## src/rtl/sram_proto_pkg.sv

```systemverilog
// sram_proto_pkg: shared command codes, server states, request ops and client FSM states for the onyx SRAM protocol
package sram_proto_pkg;
  localparam logic [3:0] CMD_IDLE  = 4'h0;
  localparam logic [3:0] CMD_CLOSE = 4'h0;
  localparam logic [3:0] CMD_OPEN  = 4'h1;
  localparam logic [3:0] CMD_WRITE = 4'h2;
  localparam logic [3:0] CMD_READ  = 4'h3;
  typedef enum logic [1:0] {
    S_RECEIVE = 2'd0,
    S_ACCEPT  = 2'd1,
    S_SEND    = 2'd2,
    S_READY   = 2'd3
  } server_state_e;
  typedef enum logic [1:0] {
    OP_WRITE = 2'd0,
    OP_READ  = 2'd1,
    OP_RSV2  = 2'd2,
    OP_RSV3  = 2'd3
  } req_op_e;
  localparam logic [2:0] ST_IDLE  = 3'd0;
  localparam logic [2:0] ST_SYNC  = 3'd1;
  localparam logic [2:0] ST_OPEN  = 3'd2;
  localparam logic [2:0] ST_ISSUE = 3'd3;
  localparam logic [2:0] ST_CLOSE = 3'd4;
  localparam logic [2:0] ST_RESP  = 3'd5;
  function automatic logic op_valid(input logic [1:0] op);
    return op == OP_WRITE || op == OP_READ;
  endfunction
endpackage

```

## src/rtl/sram_client_timer.sv

```systemverilog
// sram_client_timer: wait-state cycle counter with synchronous clear; expired marks the LIMIT-th enabled cycle
module sram_client_timer #(
  parameter int LIMIT = 64
) (
  input  logic CLK,
  input  logic ASYNCRESETN,
  input  logic clr,
  input  logic en,
  output logic expired
);
  localparam int CW = (LIMIT > 2) ? $clog2(LIMIT) : 1;
  logic [CW-1:0] cnt;
  always_ff @(posedge CLK or negedge ASYNCRESETN)
    if (!ASYNCRESETN) cnt <= '0;
    else if (clr) cnt <= '0;
    else if (en) cnt <= cnt + 1'b1;
  assign expired = en && cnt == CW'(LIMIT - 1);
endmodule

```

## src/rtl/sram_client_initiator.sv

```systemverilog
// sram_client_initiator: sequences one host write/read onto the onyx SRAM server command bus and returns a response.
// Optional wait-state timeout enabled by defining SRAM_CLIENT_TIMEOUT_EN.
module sram_client_initiator
  import sram_proto_pkg::*;
#(
  parameter int DATA_W         = 16,
  parameter int CMD_W          = 4,
  parameter int TIMEOUT_CYCLES = 64
) (
  input  logic              CLK,
  input  logic              ASYNCRESETN,
  input  logic              req_valid,
  output logic              req_ready,
  input  logic [1:0]        req_op,
  input  logic [DATA_W-1:0] req_data,
  output logic              rsp_valid,
  input  logic              rsp_ready,
  output logic [DATA_W-1:0] rsp_data,
  output logic              rsp_err,
  output logic [CMD_W-1:0]  offer,
  output logic [DATA_W-1:0] receive,
  input  logic [DATA_W-1:0] send,
  input  logic [1:0]        server_state,
  output logic              busy
);
  logic [2:0] state, nxt;
  logic is_read, adv, tmo, to_hit, tmr_clr, tmr_en;
  assign req_ready = state == ST_IDLE;
  assign busy = !req_ready;
  // adv: the exit condition of the current state holds this cycle
  always_comb begin
    adv = state == ST_IDLE  ? req_valid :
          state == ST_SYNC  ? server_state == S_RECEIVE :
          state == ST_OPEN  ? server_state == S_READY :
          state == ST_ISSUE ? (!is_read || server_state == S_SEND) :
          state == ST_CLOSE ? server_state == S_ACCEPT :
          state == ST_RESP  ? rsp_ready : 1'b0;
    to_hit = tmo && !adv;
    nxt = adv ? (state == ST_IDLE ? (op_valid(req_op) ? ST_SYNC : ST_RESP) :
                 state == ST_RESP ? ST_IDLE : state + 3'd1) :
          to_hit ? ST_RESP : state;
  end
  assign tmr_clr = nxt != state;
  assign tmr_en = state inside {ST_SYNC, ST_OPEN, ST_ISSUE, ST_CLOSE};
`ifdef SRAM_CLIENT_TIMEOUT_EN
  sram_client_timer #(.LIMIT(TIMEOUT_CYCLES)) u_timer (
    .CLK(CLK),
    .ASYNCRESETN(ASYNCRESETN),
    .clr(tmr_clr),
    .en(tmr_en),
    .expired(tmo)
  );
`else
  logic unused_timeout;
  assign unused_timeout = (TIMEOUT_CYCLES != 0) ^ tmr_clr ^ tmr_en;
  assign tmo = 1'b0;
`endif
  always_ff @(posedge CLK or negedge ASYNCRESETN)
    if (!ASYNCRESETN) begin
      state     <= ST_IDLE;
      is_read   <= 1'b0;
      offer     <= CMD_W'(CMD_IDLE);
      receive   <= '0;
      rsp_valid <= 1'b0;
      rsp_data  <= '0;
      rsp_err   <= 1'b0;
    end else begin
      state     <= nxt;
      // CMD_CLOSE and CMD_IDLE share an encoding, so timeout's close-then-idle needs no extra state
      offer     <= nxt == ST_OPEN  ? CMD_W'(CMD_OPEN) :
                   nxt == ST_ISSUE ? CMD_W'(is_read ? CMD_READ : CMD_WRITE) : CMD_W'(CMD_CLOSE);
      rsp_valid <= nxt == ST_RESP;
      rsp_err   <= nxt == ST_RESP && (rsp_err || to_hit || (req_ready && !op_valid(req_op)));
      if (req_ready && req_valid) begin
        is_read <= req_op == OP_READ;
        if (op_valid(req_op)) receive <= req_data;
      end
      if ((req_ready && req_valid) || to_hit) rsp_data <= '0;
      else if (state == ST_ISSUE && is_read && adv) rsp_data <= send;
    end
endmodule

```

## config.mk

```make
export PLATFORM = ihp-sg13g2
export DESIGN_NAME = sram_client_initiator
export DESIGN_NICKNAME = d
export VERILOG_FILES = /design/src/rtl/sram_proto_pkg.sv /design/src/rtl/sram_client_timer.sv /design/src/rtl/sram_client_initiator.sv
export SDC_FILE = /design/constraint.sdc
export NUM_CORES = 1
export LEC_CHECK = 0
export BUFFER_PORTS_ARGS = -buffer_cell sg13g2_buf_2
export CORE_MARGIN = 35
export CORE_UTILIZATION = 45
export CTS_CLUSTER_DIAMETER = 60
export DETAILED_ROUTE_END_ITERATION = 12
export PLACE_DENSITY = 0.75
export SLEW_MARGIN = 20
export SYNTH_ARGS = -nofsm -noshare
export SYNTH_HDL_FRONTEND = slang
export SYNTH_SLANG_ARGS = --single-unit
```

## constraint.sdc

```tcl
create_clock -name CLK -period 3 [get_ports CLK]
set_clock_uncertainty 0.1 [all_clocks]
set_input_delay 0.6 -clock CLK [delete_from_list [all_inputs] [get_ports CLK]]
set_output_delay 0.6 -clock CLK [all_outputs]
set_load 0.01 [all_outputs]
```

==> results of run 1 <==
## critical path, delay by kind of cell
family	cells	cell delay, ns
AND/OR/NAND/NOR	3	0.52
buffers and inverters	3	0.45
AO/OA/AOI/OAI	1	0.05
## metal layers
layer | track usage | vias up
Metal1 | - | 791
Metal2 | 0.0974 | 650
Metal3 | 0.0759 | 6
Metal4 | 0 | 0
Metal5 | 0 | -
## power by group through the flow
stage / Clock (mW) / Combinational (mW) / Sequential, mW
after CTS: 0.226 / 0.489 / 1.02
final: 0.217 / 0.474 / 1.02
after floorplan: 0 / 0.251 / 1.06
after detailed placement: 0 / 0.486 / 1.03
after global placement: 0 / 0.481 / 1.03
after global routing: 0.243 / 0.528 / 1.03
## Yosys cell counts (2+ instances only)
| master | instances | area share |
|---|---|---|
| sg13g2_nor2b_1 | 2 | 0.0056 |
| sg13g2_o21ai_1 | 22 | 0.061 |
| sg13g2_buf_1 | 7 | 0.016 |
| sg13g2_nand2b_1 | 12 | 0.033 |
| sg13g2_a221oi_1 | 3 | 0.013 |
| sg13g2_nand2_1 | 34 | 0.076 |
| sg13g2_nor4_1 | 2 | 0.0067 |
| sg13g2_nor2_1 | 6 | 0.013 |
| sg13g2_mux2_1 | 16 | 0.089 |
| sg13g2_or2_1 | 2 | 0.0056 |
| sg13g2_buf_8 | 2 | 0.014 |
| sg13g2_inv_1 | 7 | 0.012 |
| sg13g2_a21oi_1 | 5 | 0.014 |
| sg13g2_dfrbpq_1 | 40 | 0.60 |
| sg13g2_and2_1 | 2 | 0.0056 |
| sg13g2_nor3_1 | 3 | 0.0084 |
## area by class of cell
cell class,instances,area [um2],area share
Sequential cell,40,1960,0.477
Clock buffer,9,131,0.0318
Multi-Input combinational cell,113,1140,0.278
Inverter,7,38.1,0.00928
Tie cell,2,14.5,0.00354
Timing Repair Buffer,94,822,0.200
## through the flow
stage          std cells  hold slack [ns]  worst slack [ns]  power [mW]   util
2_1_floorplan        172            0.190              1.47        1.31      -
3_3_place_gp         256            0.180              1.19        1.51  0.589
3_5_place_dp         256            0.181              1.15        1.52  0.589
4_1_cts              265            0.194              1.37        1.74  0.609
5_1_grt              265            0.209              1.29        1.81  0.609
6_report             265            0.192              1.36        1.72  0.609
## registers in the layout, indices dropped and copies added (netlist names)
signal and flops:
is_read 1, offer 2, receive 16, rsp_data 16
rsp_err 1, rsp_valid 1, state 3
## how the worst max path moves through the flow
| stage | end | slack (ns) | depth (start not counted) |
|---|---|---|---|
| after floorplan | receive[10] | 1.47 | 6 |
| after global placement | rsp_data[10] | 1.19 | 7 |
| after detailed placement | rsp_data[7] | 1.15 | 7 |
| after CTS | rsp_data[7] | 1.37 | 7 |
| after global routing | rsp_data[7] | 1.29 | 7 |
| final | rsp_data[7] | 1.36 | 7 |
## logic make-up after synthesis
group,Yosys count,synth area share
compound gates,31,0.0925
buf+inv,17,0.0462
flops,40,0.602
mux,16,0.0891
other cells,1,0.00223
simple gates,66,0.168
==> results by stage, run 1 <==
Clock tree:
- For this design, the CTS-stage hold fixing added 0 buffers.
- Clock tree synthesis inserted a total of 9 buffers.
- Counting every sink on the clock net gives 40.
- The post-cts sizing count is 0.
- The maximum count of clock buffers along a single path is 2.
- The CTS tree is done.
- Clock-pin slew was measured on the worst setup and hold paths at 0.04 ns.
- The cell at the root of the clock tree is sg13g2_buf_4.
- Clock latency on the worst-skew pair, taken at its later pin, is 0.22 ns.
- After clock tree synthesis, the setup repair step added 0 buffers.
- The number of H-tree branching levels is 3.

Route:
- After detailed routing, the wire length on Metal2 is 3990 um.
- The detailed-route wire length per cell is 29.7 um.
- Using the TritonRoute via totals, the vias-per-cell ratio works out to 5.46.
- Summed over all nets, wire length on Metal4 after detailed routing comes to 40 um.
- The top metal layer carrying routed signals is Metal4.
- The starting DRC count in detailed routing is 81.
- The routed layout has 1447 vias.
- In the routed design, unresolved DRC markers number 0.
- The number of detailed-routing iterations run before antenna repair is 4.
- In the detailed route, the total length drawn on Metal3 is 3830 um.
- The total wire length is 7870 um.
- In this run the remaining antenna-violating nets after routing total 0.

Logic synthesis:
- The average instance in the mapped netlist occupies 19.0 um2.
- After synthesis the netlist holds a flip-flop and latch count of 40.
- For this run, the register share of the synthesized area comes to 0.602.
- The total of warnings raised by yosys is 1.
- The flip-flop cell with the highest count after synthesis is sg13g2_dfrbpq_1.
- The cell count after synthesis is 171.
- The number of distinct standard cells referenced by the synthesized netlist is 22.
- The mapped netlist covers 3260 um2.

Global route:
- The via count of the first global-routing pass is 1536.
- The number of antenna violations at the first check in global routing came to 0.
- Entering global routing, the biggest net connects 9 pins.
- Across every metal layer, demand over resource in global routing totals 0.0428.
- The total overflow reported by the global router is 0.
- The wire length of the first global-routing pass is 11000 um.

Setup path:
- The worst register-to-register path ends at rsp_data[7].
- The worst-case register-to-register setup slack is 1.46 ns.
- The worst setup path is captured at a register.
- The worst setup path is of the in -> reg kind.
- The largest fanout on the critical path is 8.
- The data required time of the worst path is 2.98 ns.
- The cell type of the slowest stage on the worst timing path is sg13g2_nor4_2.
- STA classifies the critical path startpoint as a primary input.
- Traced cell by cell, the critical path runs through buf_2 > nand2b_1 > nor4_2 > buf_1 > buf_1 > nand2_1 > o21ai_1.
- The source of the worst register-to-register timing path is state[1].
- On the worst path, the slowest cell contributes a delay of 0.28 ns.
- The number of cells on the worst reg-to-reg path is 7.
- The arrival time at the worst endpoint is 1.62 ns.
- The most critical setup path has its startpoint at server_state[0].
- The most common cell type on the critical path is sg13g2_buf_1.

Timing:
- Setup violations remaining at the end of the flow were counted as 0.
- The worst-case headroom to the max-slew limit is 0.879.
- The slew at the pin closest to its max-slew limit is 0.304 ns.
- The setup TNS after final layout is 0 ns.
- The number of max-fanout violations in the final report is 0.
- The count of final max-slew check failures is 0.
- The maximum achievable frequency is 611 MHz.
- The hold violation count in the final report came to 0.
- Dividing the final minimum period by the clock period gives 0.546.
- The smallest clock period supported by the final layout is computed as 1.64 ns.
- Setup repair after global routing left no endpoint under its margin.

Min path:
- The path with the worst hold slack has its endpoint at rsp_err.
- The path class of the tightest hold or removal check is reg -> reg.
- The worst hold path was traced through 2 stages.
- The worst min-delay path startpoint is rsp_err.

Layout:
- In the layout the commonest cells are sg13g2_buf_2, sg13g2_dfrbpq_1, sg13g2_nand2_1, sg13g2_o21ai_1, sg13g2_buf_1.
- The most common library cell in the layout ignoring fill and taps is sg13g2_buf_2.
- From synthesis to final layout, the design area changed by 26.0%.
- In the final layout, the share of cells above drive strength 1 is 0.332.
- The final non-filler cell area is 4100 um2.
- 0 antenna diodes ended up in the layout.
- The number of nets in the finished design is 307.
- Fill cells in the final layout number 349.

Power and ir drop:
- Of the total power, the clock network draws 0.127.
- The analysis attributes to cell leakage a power of 190 nW.
- Cell internal power was estimated by the tool at 1.31 mW.
- The power spent charging and discharging nets is 0.406 mW.
- The combinational share of power is 0.276.
- The areal power density over the cells is 418 nW/um2.
- The power share of the sequential group is 0.597.
- Of the total power, the share spent switching nets is 0.236.
- IR analysis of the VDD net gives a maximum drop of 2.43 mV.

Floorplanning:
- The die covers 24000 um2.
- Measured along the x axis, the die boundary spans 155 um.
- The initial utilization of the core area, before any placement, comes to 0.483.
- The die outline height is 155 um.
- The region available for standard cell placement spans 6740 um2.
- The flow inserted 0 tap cells.
- 80 I/O pins were placed.
- The floorplan has 21 rows.

Job:
- The number of maximum-capacitance violations is 0.

Place:
- Detailed placement ended at an HPWL of 6630 um.
- The count of buffers added on input and output ports is 77.
- The weighted congestion at the end of routability-driven global placement is 0.558.
- The area of placed instances is 3970 um2.

Run status:
- The flow ran to the end, and the final reports show no timing, DRC or antenna violations.
Note: power is estimated with default switching activity, not from simulation.
==> inputs of run 2 (changes only) <==
--- a/config.mk
+++ b/config.mk
@@ -5,12 +5,13 @@
 export SDC_FILE = /design/constraint.sdc
 export NUM_CORES = 1
 export LEC_CHECK = 0
+export ABC_AREA = 1
 export BUFFER_PORTS_ARGS = -buffer_cell sg13g2_buf_2
 export CORE_MARGIN = 35
 export CORE_UTILIZATION = 45
 export CTS_CLUSTER_DIAMETER = 60
 export DETAILED_ROUTE_END_ITERATION = 12
-export PLACE_DENSITY = 0.75
+export PLACE_DENSITY = 0.76
 export SLEW_MARGIN = 20
 export SYNTH_ARGS = -nofsm -noshare
 export SYNTH_HDL_FRONTEND = slang
==> constraint.sdc (replaced) <==
create_clock -name CLK -period 1.6 [get_ports CLK]
set_clock_uncertainty 0.1 [all_clocks]
set_input_delay 0.32 -clock CLK [delete_from_list [all_inputs] [get_ports CLK]]
set_output_delay 0.32 -clock CLK [all_outputs]
set_load 0.01 [all_outputs]
==> results by stage, run 2 <==
Run status:
- The flow ran to the end, and the final reports show no timing, DRC or antenna violations.

Timing:
- The worst-case headroom to the max-slew limit is 0.913.
- The final cycle utilization of the critical path is 0.869.
- The setup TNS after final layout is 0 ns.
- The smallest setup slack after layout is 0.209 ns.
- The routed design could run at a clock period as short as 1.39 ns.
- Based on the critical path, the design can be clocked at up to 719 MHz.
- Setup repair after global routing left no endpoint under its margin.
- The hold violation count in the final report is 0.
- The number of setup violations in the final report is 0.
- The count of final max-slew check failures is 0.
- The number of max-fanout violations in the final report is 0.
- At the pin with the least slew margin, the transition time is 0.218 ns.

Min path:
- The startpoint identified for the worst hold timing path is send[14].
- The cell count of the worst hold path is 3.
- The endpoint of the worst hold-timing path is rsp_data[14].
- The min-delay analysis places its worst path in the category in -> reg.

Clock tree:
- The number of H-tree branching levels is 3.
- CTS placed an instance of sg13g2_buf_4 at the clock tree root.
- The clock slew at the register clock pins of the worst setup and hold paths is 0.04 ns.
- TritonCTS built the clock tree.
- The clock reaches the later pin of the worst-skew pair after 0.22 ns.
- Buffers inserted to repair hold after CTS numbered 0.
- The TritonCTS buffer count is 9.
- The maximum count of clock buffers along a single path is 2.
- The post-cts sizing count is 0.
- The sink count of the clock tree is 40.
- The count of buffers added by post-CTS timing repair for setup is 0.

Setup path:
- The largest single stage delay on the critical path is 0.25 ns.
- Setup slack on the worst reg-to-reg path comes out at 0.21 ns.
- The class of the most critical setup path is reg -> reg.
- For the worst setup path, the data required time is 1.59 ns.
- In this run the critical register-to-register path is launched from state[0].
- Data arrives at the worst endpoint at 1.38 ns.
- The critical path contains buffers and inverters numbering 4 combined.
- The largest individual stage delay along the critical path comes from the cell sg13g2_dfrbpq_1.
- The worst setup path is captured at a register.
- In this run the critical register-to-register path is captured at rsp_data[13].
- Walking the worst path, the cells encountered are buf_1 > inv_1 > nor3_1 > nor3_2 > nand2_2 > nand2_2 > inv_2 > buf_1 > nand2_1 > o21ai_1.
- Of all nets on the critical path, the largest fanout is 8.
- STA classifies the critical path startpoint as a register.
- For the worst flop-to-flop path, the logic depth is 10.
- Grouping stages by cell kind, the critical path spends the most delay in simple AND/OR/NAND/NOR gates.

Route:
- After detailed routing, the number of remaining DRC violations is 0.
- Using the TritonRoute via totals, the vias-per-cell ratio works out to 5.40.
- The detailed router finished its first iteration with 76 violations.
- For this block, wires on Metal2 add up to 3510 um.
- The routed wire length on Metal4 is 54 um.
- After detailed routing, the Metal3 layer carries 4030 um of wire.
- The first detailed-routing pass ran for 4 iterations.
- The total wire length is 7600 um.
- The count of nets left with antenna violations once routing finished came out at 0.
- The detailed-route wire length per cell is 28.7 um.
- The count of vias placed by the detailed router is 1431.

Place:
- During placement, the flow inserted port buffers numbering 77.
- The total placed cells including tap cells is 256.
- Timing analysis after detailed placement gives a worst setup slack of 0.223 ns.
- Detailed placement ended at an HPWL of 6520 um.
- The weighted congestion at the end of routability-driven global placement is 0.572.

Logic synthesis:
- After synthesis, the cell types taking the most area are sg13g2_dfrbpq_1, sg13g2_mux2_1, sg13g2_nand2_1, sg13g2_o21ai_1, sg13g2_inv_1.
- The library cell with the highest instance count after synthesis is sg13g2_dfrbpq_1.
- The fraction of the yosys area taken by sequential cells is 0.605.
- The count of state elements after synthesis is 40.
- The area fraction of the dominant cell type after synthesis is 0.605.
- The flip-flop cell with the highest count after synthesis is sg13g2_dfrbpq_1.
- Ranked by instance count, the synthesized netlist is headed by sg13g2_dfrbpq_1, sg13g2_nand2_1, sg13g2_inv_1.
- The cell count after synthesis is 171.
- In this run the mean area of a mapped cell was 18.9 um2.
- The largest total area in the synthesized netlist belongs to sg13g2_dfrbpq_1.
- The synthesized netlist contains 24 unique library cells.
- Summing every instance area after synthesis gives 3240 um2.
- For this run, the number of Yosys warnings is 1.

Global route:
- Entering global routing, the biggest net connects 9 pins.
- The via count of the first global-routing pass is 1526.
- The first global-routing pass estimated 10600 um of wire.
- For this run, the total global-route usage over all layers was measured as 0.0417.
- The total overflow reported by the global router is 0.
- The number of antenna violations at the first check in global routing is 0.

Layout:
- The number of nets in the finished design is 307.
- In the layout the commonest cells are sg13g2_buf_2, sg13g2_dfrbpq_1, sg13g2_nand2_1, sg13g2_inv_1, sg13g2_o21ai_1.
- 0 antenna diodes ended up in the layout.
- The signed area change from the synthesized netlist to the final layout is 25.5%.
- The most common library cell in the layout ignoring fill and taps is sg13g2_buf_2.
- The largest registers in the layout are receive: 16 flops, rsp_data: 16 flops, state: 3 flops.
- The finished layout holds 265 standard cells, fillers aside.
- Of the cells placed in the final design, the portion with a size suffix greater than 1 is 0.370.

Floorplanning:
- The initial utilization of the core area, before any placement, comes to 0.483.
- The die outline height is 155 um.
- The area of the core region is 6710 um2.
- The number of tap cells added at floorplan is 0.
- The die width is 155 um.
- The floorplan has 21 rows.
- Pin placement for this block handled 80 I/O pins.
- The die outline area is 24000 um2.

Power and ir drop:
- The peak supply drop is 3.54 mV.
- The total power draw is 3.69 mW.
- Summed over all cells, the static leakage comes to 187 nW.
- The areal power density over the cells is 908 nW/um2.

Job:
- The tool flagged a number of max-cap violations equal to 0.
## run 2: tightest hold or removal path: stages
cell,delay (ns)
sg13g2_buf_2,0.06
sg13g2_nand2_1,0.03
sg13g2_o21ai_1,0.04
## run 2: cell families (layout without fill, tap and decap cells)
group / count (synthesis) / in the layout / synth area share
buffers and inverters: 33 / 126 / 0.0812
AO/OA/AOI/OAI: 21 / 21 / 0.0588
flip-flops: 40 / 40 / 0.605
XOR/XNOR: 2 / 2 / 0.00896
multiplexers: 16 / 16 / 0.0896
AND/OR/NAND/NOR: 58 / 58 / 0.154
other: 1 / 2 / 0.00224
## run 2: cell type report
cell class              instances  area (um2)
clock buffers                   9         131
fillers                       366        2640
multi-input cells              97        1010
tie cells                       2        14.5
inverters                      27         156
repair buffers                 90         795
flip-flops and latches         40        1960
## run 2: worst max path at each step
stage	startpoint	to	slack (ns)	cells past startpoint
floorplan	state[0]	receive[10]	0.41	7
global placement	server_state[0]	rsp_data[12]	0.24	9
detailed placement	state[0]	rsp_data[8]	0.22	10
CTS	state[0]	rsp_data[8]	0.21	10
global route	state[0]	rsp_data[5]	0.1	10
finish	state[0]	rsp_data[13]	0.21	10
## run 2: per-stage QoR
stage	hold slack, ns	cell area, um2	util
after floorplan	0.187	3250	-
after global placement	0.187	3930	0.587
after detailed placement	0.188	3930	0.587
after CTS	0.151	4060	0.606
after global routing	0.140	4060	0.606
final	0.158	4060	0.606
## run 2: metal layers
layer / global-route usage / vias up / share of wire
Metal3: 0.0788 / 16 / 0.53
Metal1: - / 770 / -
Metal4: 0 / 0 / 0.0071
Metal2: 0.0888 / 645 / 0.46
Metal5: 0 / - / 0
## run 2: where the power goes
part           internal, mW  switching [mW]
sequential             2.00           0.157
combinational         0.532           0.590
clock                 0.206           0.203
==> inputs of run 3 (changes only) <==
--- a/config.mk
+++ b/config.mk
@@ -5,13 +5,12 @@
 export SDC_FILE = /design/constraint.sdc
 export NUM_CORES = 1
 export LEC_CHECK = 0
-export ABC_AREA = 1
 export BUFFER_PORTS_ARGS = -buffer_cell sg13g2_buf_2
 export CORE_MARGIN = 35
-export CORE_UTILIZATION = 45
+export CORE_UTILIZATION = 44
 export CTS_CLUSTER_DIAMETER = 60
 export DETAILED_ROUTE_END_ITERATION = 12
-export PLACE_DENSITY = 0.76
+export PLACE_DENSITY = 0.77
 export SLEW_MARGIN = 20
 export SYNTH_ARGS = -nofsm -noshare
 export SYNTH_HDL_FRONTEND = slang
==> constraint.sdc (replaced) <==
create_clock -name CLK -period 1.2 [get_ports CLK]
set_clock_uncertainty 0.1 [all_clocks]
set_input_delay 0.24 -clock CLK [delete_from_list [all_inputs] [get_ports CLK]]
set_output_delay 0.24 -clock CLK [all_outputs]
set_load 0.01 [all_outputs]
==> results by stage, run 3 (same netlist as run 1, synthesis figures left out) <==
Place:
- The placed wire-length estimate is 6970 um.
- Buffers placed on the I/O ports in this run total 77.
- The weighted congestion at the end of routability-driven global placement is 0.561.

Clock tree:
- The CTS tree is done.
- The TritonCTS buffer count is 9.
- The count of hold-fix buffers inserted at cts is 0.
- The number of H-tree branching levels is 3.
- The maximum count of clock buffers along a single path is 2.
- The cell at the root of the clock tree is sg13g2_buf_4.
- The clock slew at the register clock pins of the worst setup and hold paths is 0.04 ns.
- For this design, the sink count on the clock tree is 40.
- The clock latency on the worst-skew pair is 0.22 ns.

Setup path:
- The worst register-to-register path begins at state[1].
- The class of the most critical setup path is reg -> reg.
- The worst register-to-register path has a depth of 5.
- Along the worst path, the maximum fanout reaches 5.
- The end of the worst register-to-register path is receive[0].
- Data on the critical path is required at its endpoint by 1.20 ns.
- The worst setup path is launched from a register.
- The setup check on the worst reg-to-reg path leaves a slack of 0.07 ns.
- STA puts the critical path data arrival time at 1.13 ns.
- The worst setup path is captured at a register.

Route:
- The first TritonRoute pass finished after 4 iterations.
- The count of vias placed by the detailed router is 1483.
- The average via count per standard cell is 5.32.
- The count of unresolved DRC violations after routing is 0.
- In the final routing, the length of wire on Metal2 measures 3830 um.
- The detailed-routed wire length on Metal3 is 4270 um.
- The starting DRC count in detailed routing is 116.
- In this run the remaining antenna-violating nets after routing total 0.
- The routed wire length on Metal4 is 65 um.
- The total wire length is 8170 um.
- After detailed routing, the average wire length per cell comes to 29.3 um.

Floorplanning:
- The flow inserted 0 tap cells.
- The die width is 156 um.
- The area of the core region is 7150 um2.
- Measured along the y axis, the die boundary spans 156 um.
- The die outline area is 24300 um2.
- For this configuration, the core starts out at a cell density of 0.456.
- The floorplan has 22 rows.
- The count of boundary I/O pins is 80.

Timing:
- The routed design could run at a clock period as short as 1.13 ns.
- The number of setup violations in the final report is 0.
- Setup repair after global routing could not meet its margin everywhere.
- Headroom to the max-slew limit came out at 0.917.
- The count of final max-slew check failures was 0.
- The number of max-fanout violations in the final report is 0.
- The maximum achievable frequency is 886 MHz.
- The final cycle utilization of the critical path is 0.941.
- The hold violation count in the final report was 0.
- For the pin with the worst max-slew slack, the measured transition is 0.209 ns.
- The tightest hold path in the finished design has a slack of 0.0739 ns.

Job:
- Across the run, the number of max-cap violations was 0.

Global route:
- The largest net degree at the start of global routing is 9.
- The via count of the first global-routing pass came to 1576.
- The total overflow reported by the global router is 0.
- The overall global routing resource usage is 0.0451.
- The number of antenna violations at the first check in global routing is 0.
- The first global-routing pass estimated 11600 um of wire.

Layout:
- The repair_antennas step left the layout with diodes totalling 0.
- Relative to the synthesized area, the layout overhead comes to 31.6%.
- After the last flow step, the layout net total stands at 321.
- Leaving out fill and tap cells, the most frequent cell in the layout is sg13g2_buf_2.
- The count of filler cells inserted in the layout is 390.
- The fraction of layout instances using a drive strength above 1 is 0.376.
- The largest registers in the layout are receive: 16 flops, rsp_data: 16 flops, state: 3 flops.
- The end-of-flow core utilization is 0.600.
- Leaving out fill and tap cells, the most frequent cells in the layout are sg13g2_buf_2, sg13g2_dfrbpq_1, sg13g2_nand2_1, sg13g2_o21ai_1, sg13g2_buf_1.

Min path:
- Counting instances, the worst hold path has a depth of 3.
- The worst hold path belongs to the class in -> reg.
- In this run the most critical hold path is launched from send[10].
- The endpoint of the worst hold-timing path is rsp_data[10].

Power and ir drop:
- The peak supply drop is 21.8 mV.
- The total power draw is 4.41 mW.
- Dividing total power by cell area gives a power density of 1030 nW/um2.
- The analysis attributes to cell leakage a power of 203 nW.

Run status:
- The flow ran to the end, and the final reports show no timing, DRC or antenna violations.
-- run 3: through the flow --
| step | instance area (um2) | setup WS [ns] | setup TNS, ns | cells |
|---|---|---|---|---|
| 2_1_floorplan | 3270 | -0.0241 | -0.241 | 172 |
| 3_3_place_gp | 4120 | 0.00275 | 0 | 267 |
| 3_5_place_dp | 4120 | -0.126 | -0.598 | 268 |
| 4_1_cts | 4270 | 0.00913 | 0 | 278 |
| 5_1_grt | 4290 | -0.000486 | -0.000486 | 279 |
| 6_report | 4290 | 0.0713 | 0 | 279 |
-- run 3: critical path: stages, from the launching register on --
cell             delay [ns]
sg13g2_dfrbpq_2        0.21
sg13g2_or2_1           0.14
sg13g2_or2_1           0.13
sg13g2_nor2_2          0.10
sg13g2_buf_1           0.14
sg13g2_mux2_1          0.18
-- run 3: area by class of cell --
cell class,count,area [um2],area share
inverters,7,38.1,0.00889
tie cells,2,14.5,0.00339
repair buffers,108,996,0.232
multi-input cells,113,1140,0.267
clock buffers,9,131,0.0305
flip-flops and latches,40,1970,0.458
-- run 3: power breakdown --
part / internal, mW / switching (mW) / total (mW)
clock: 0.274 / 0.269 / 0.544
combinational: 0.651 / 0.629 / 1.28
sequential: 2.43 / 0.162 / 2.59
-- run 3: how the worst max path moves through the flow --
stage | slack, ns | to | startpoint
5_1_grt | -0.0005 | receive[14] | state[1]
4_1_cts | 0.009 | rsp_data[11] | state[2]
2_1_floorplan | -0.02 | receive[10] | state[1]
3_5_place_dp | -0.13 | rsp_data[14] | server_state[0]
3_3_place_gp | 0.003 | receive[13] | req_valid
6_report | 0.07 | receive[0] | state[1]
-- run 3: what timing repair did --
item,4_1_cts,5_1_grt
endpoints found under the setup margin,7,33
endpoints found under the hold margin,0,0
pin swaps,0,1
cloned,0,0
gates resized for setup,4,4
setup buffers,1,1
-- run 3: metal layers --
layer,GRT usage,share of wire,vias up
Metal1,-,-,821
Metal2,0.0981,0.47,639
Metal3,0.0836,0.52,21
Metal4,0,0.0080,2
Metal5,0,0.00012,-
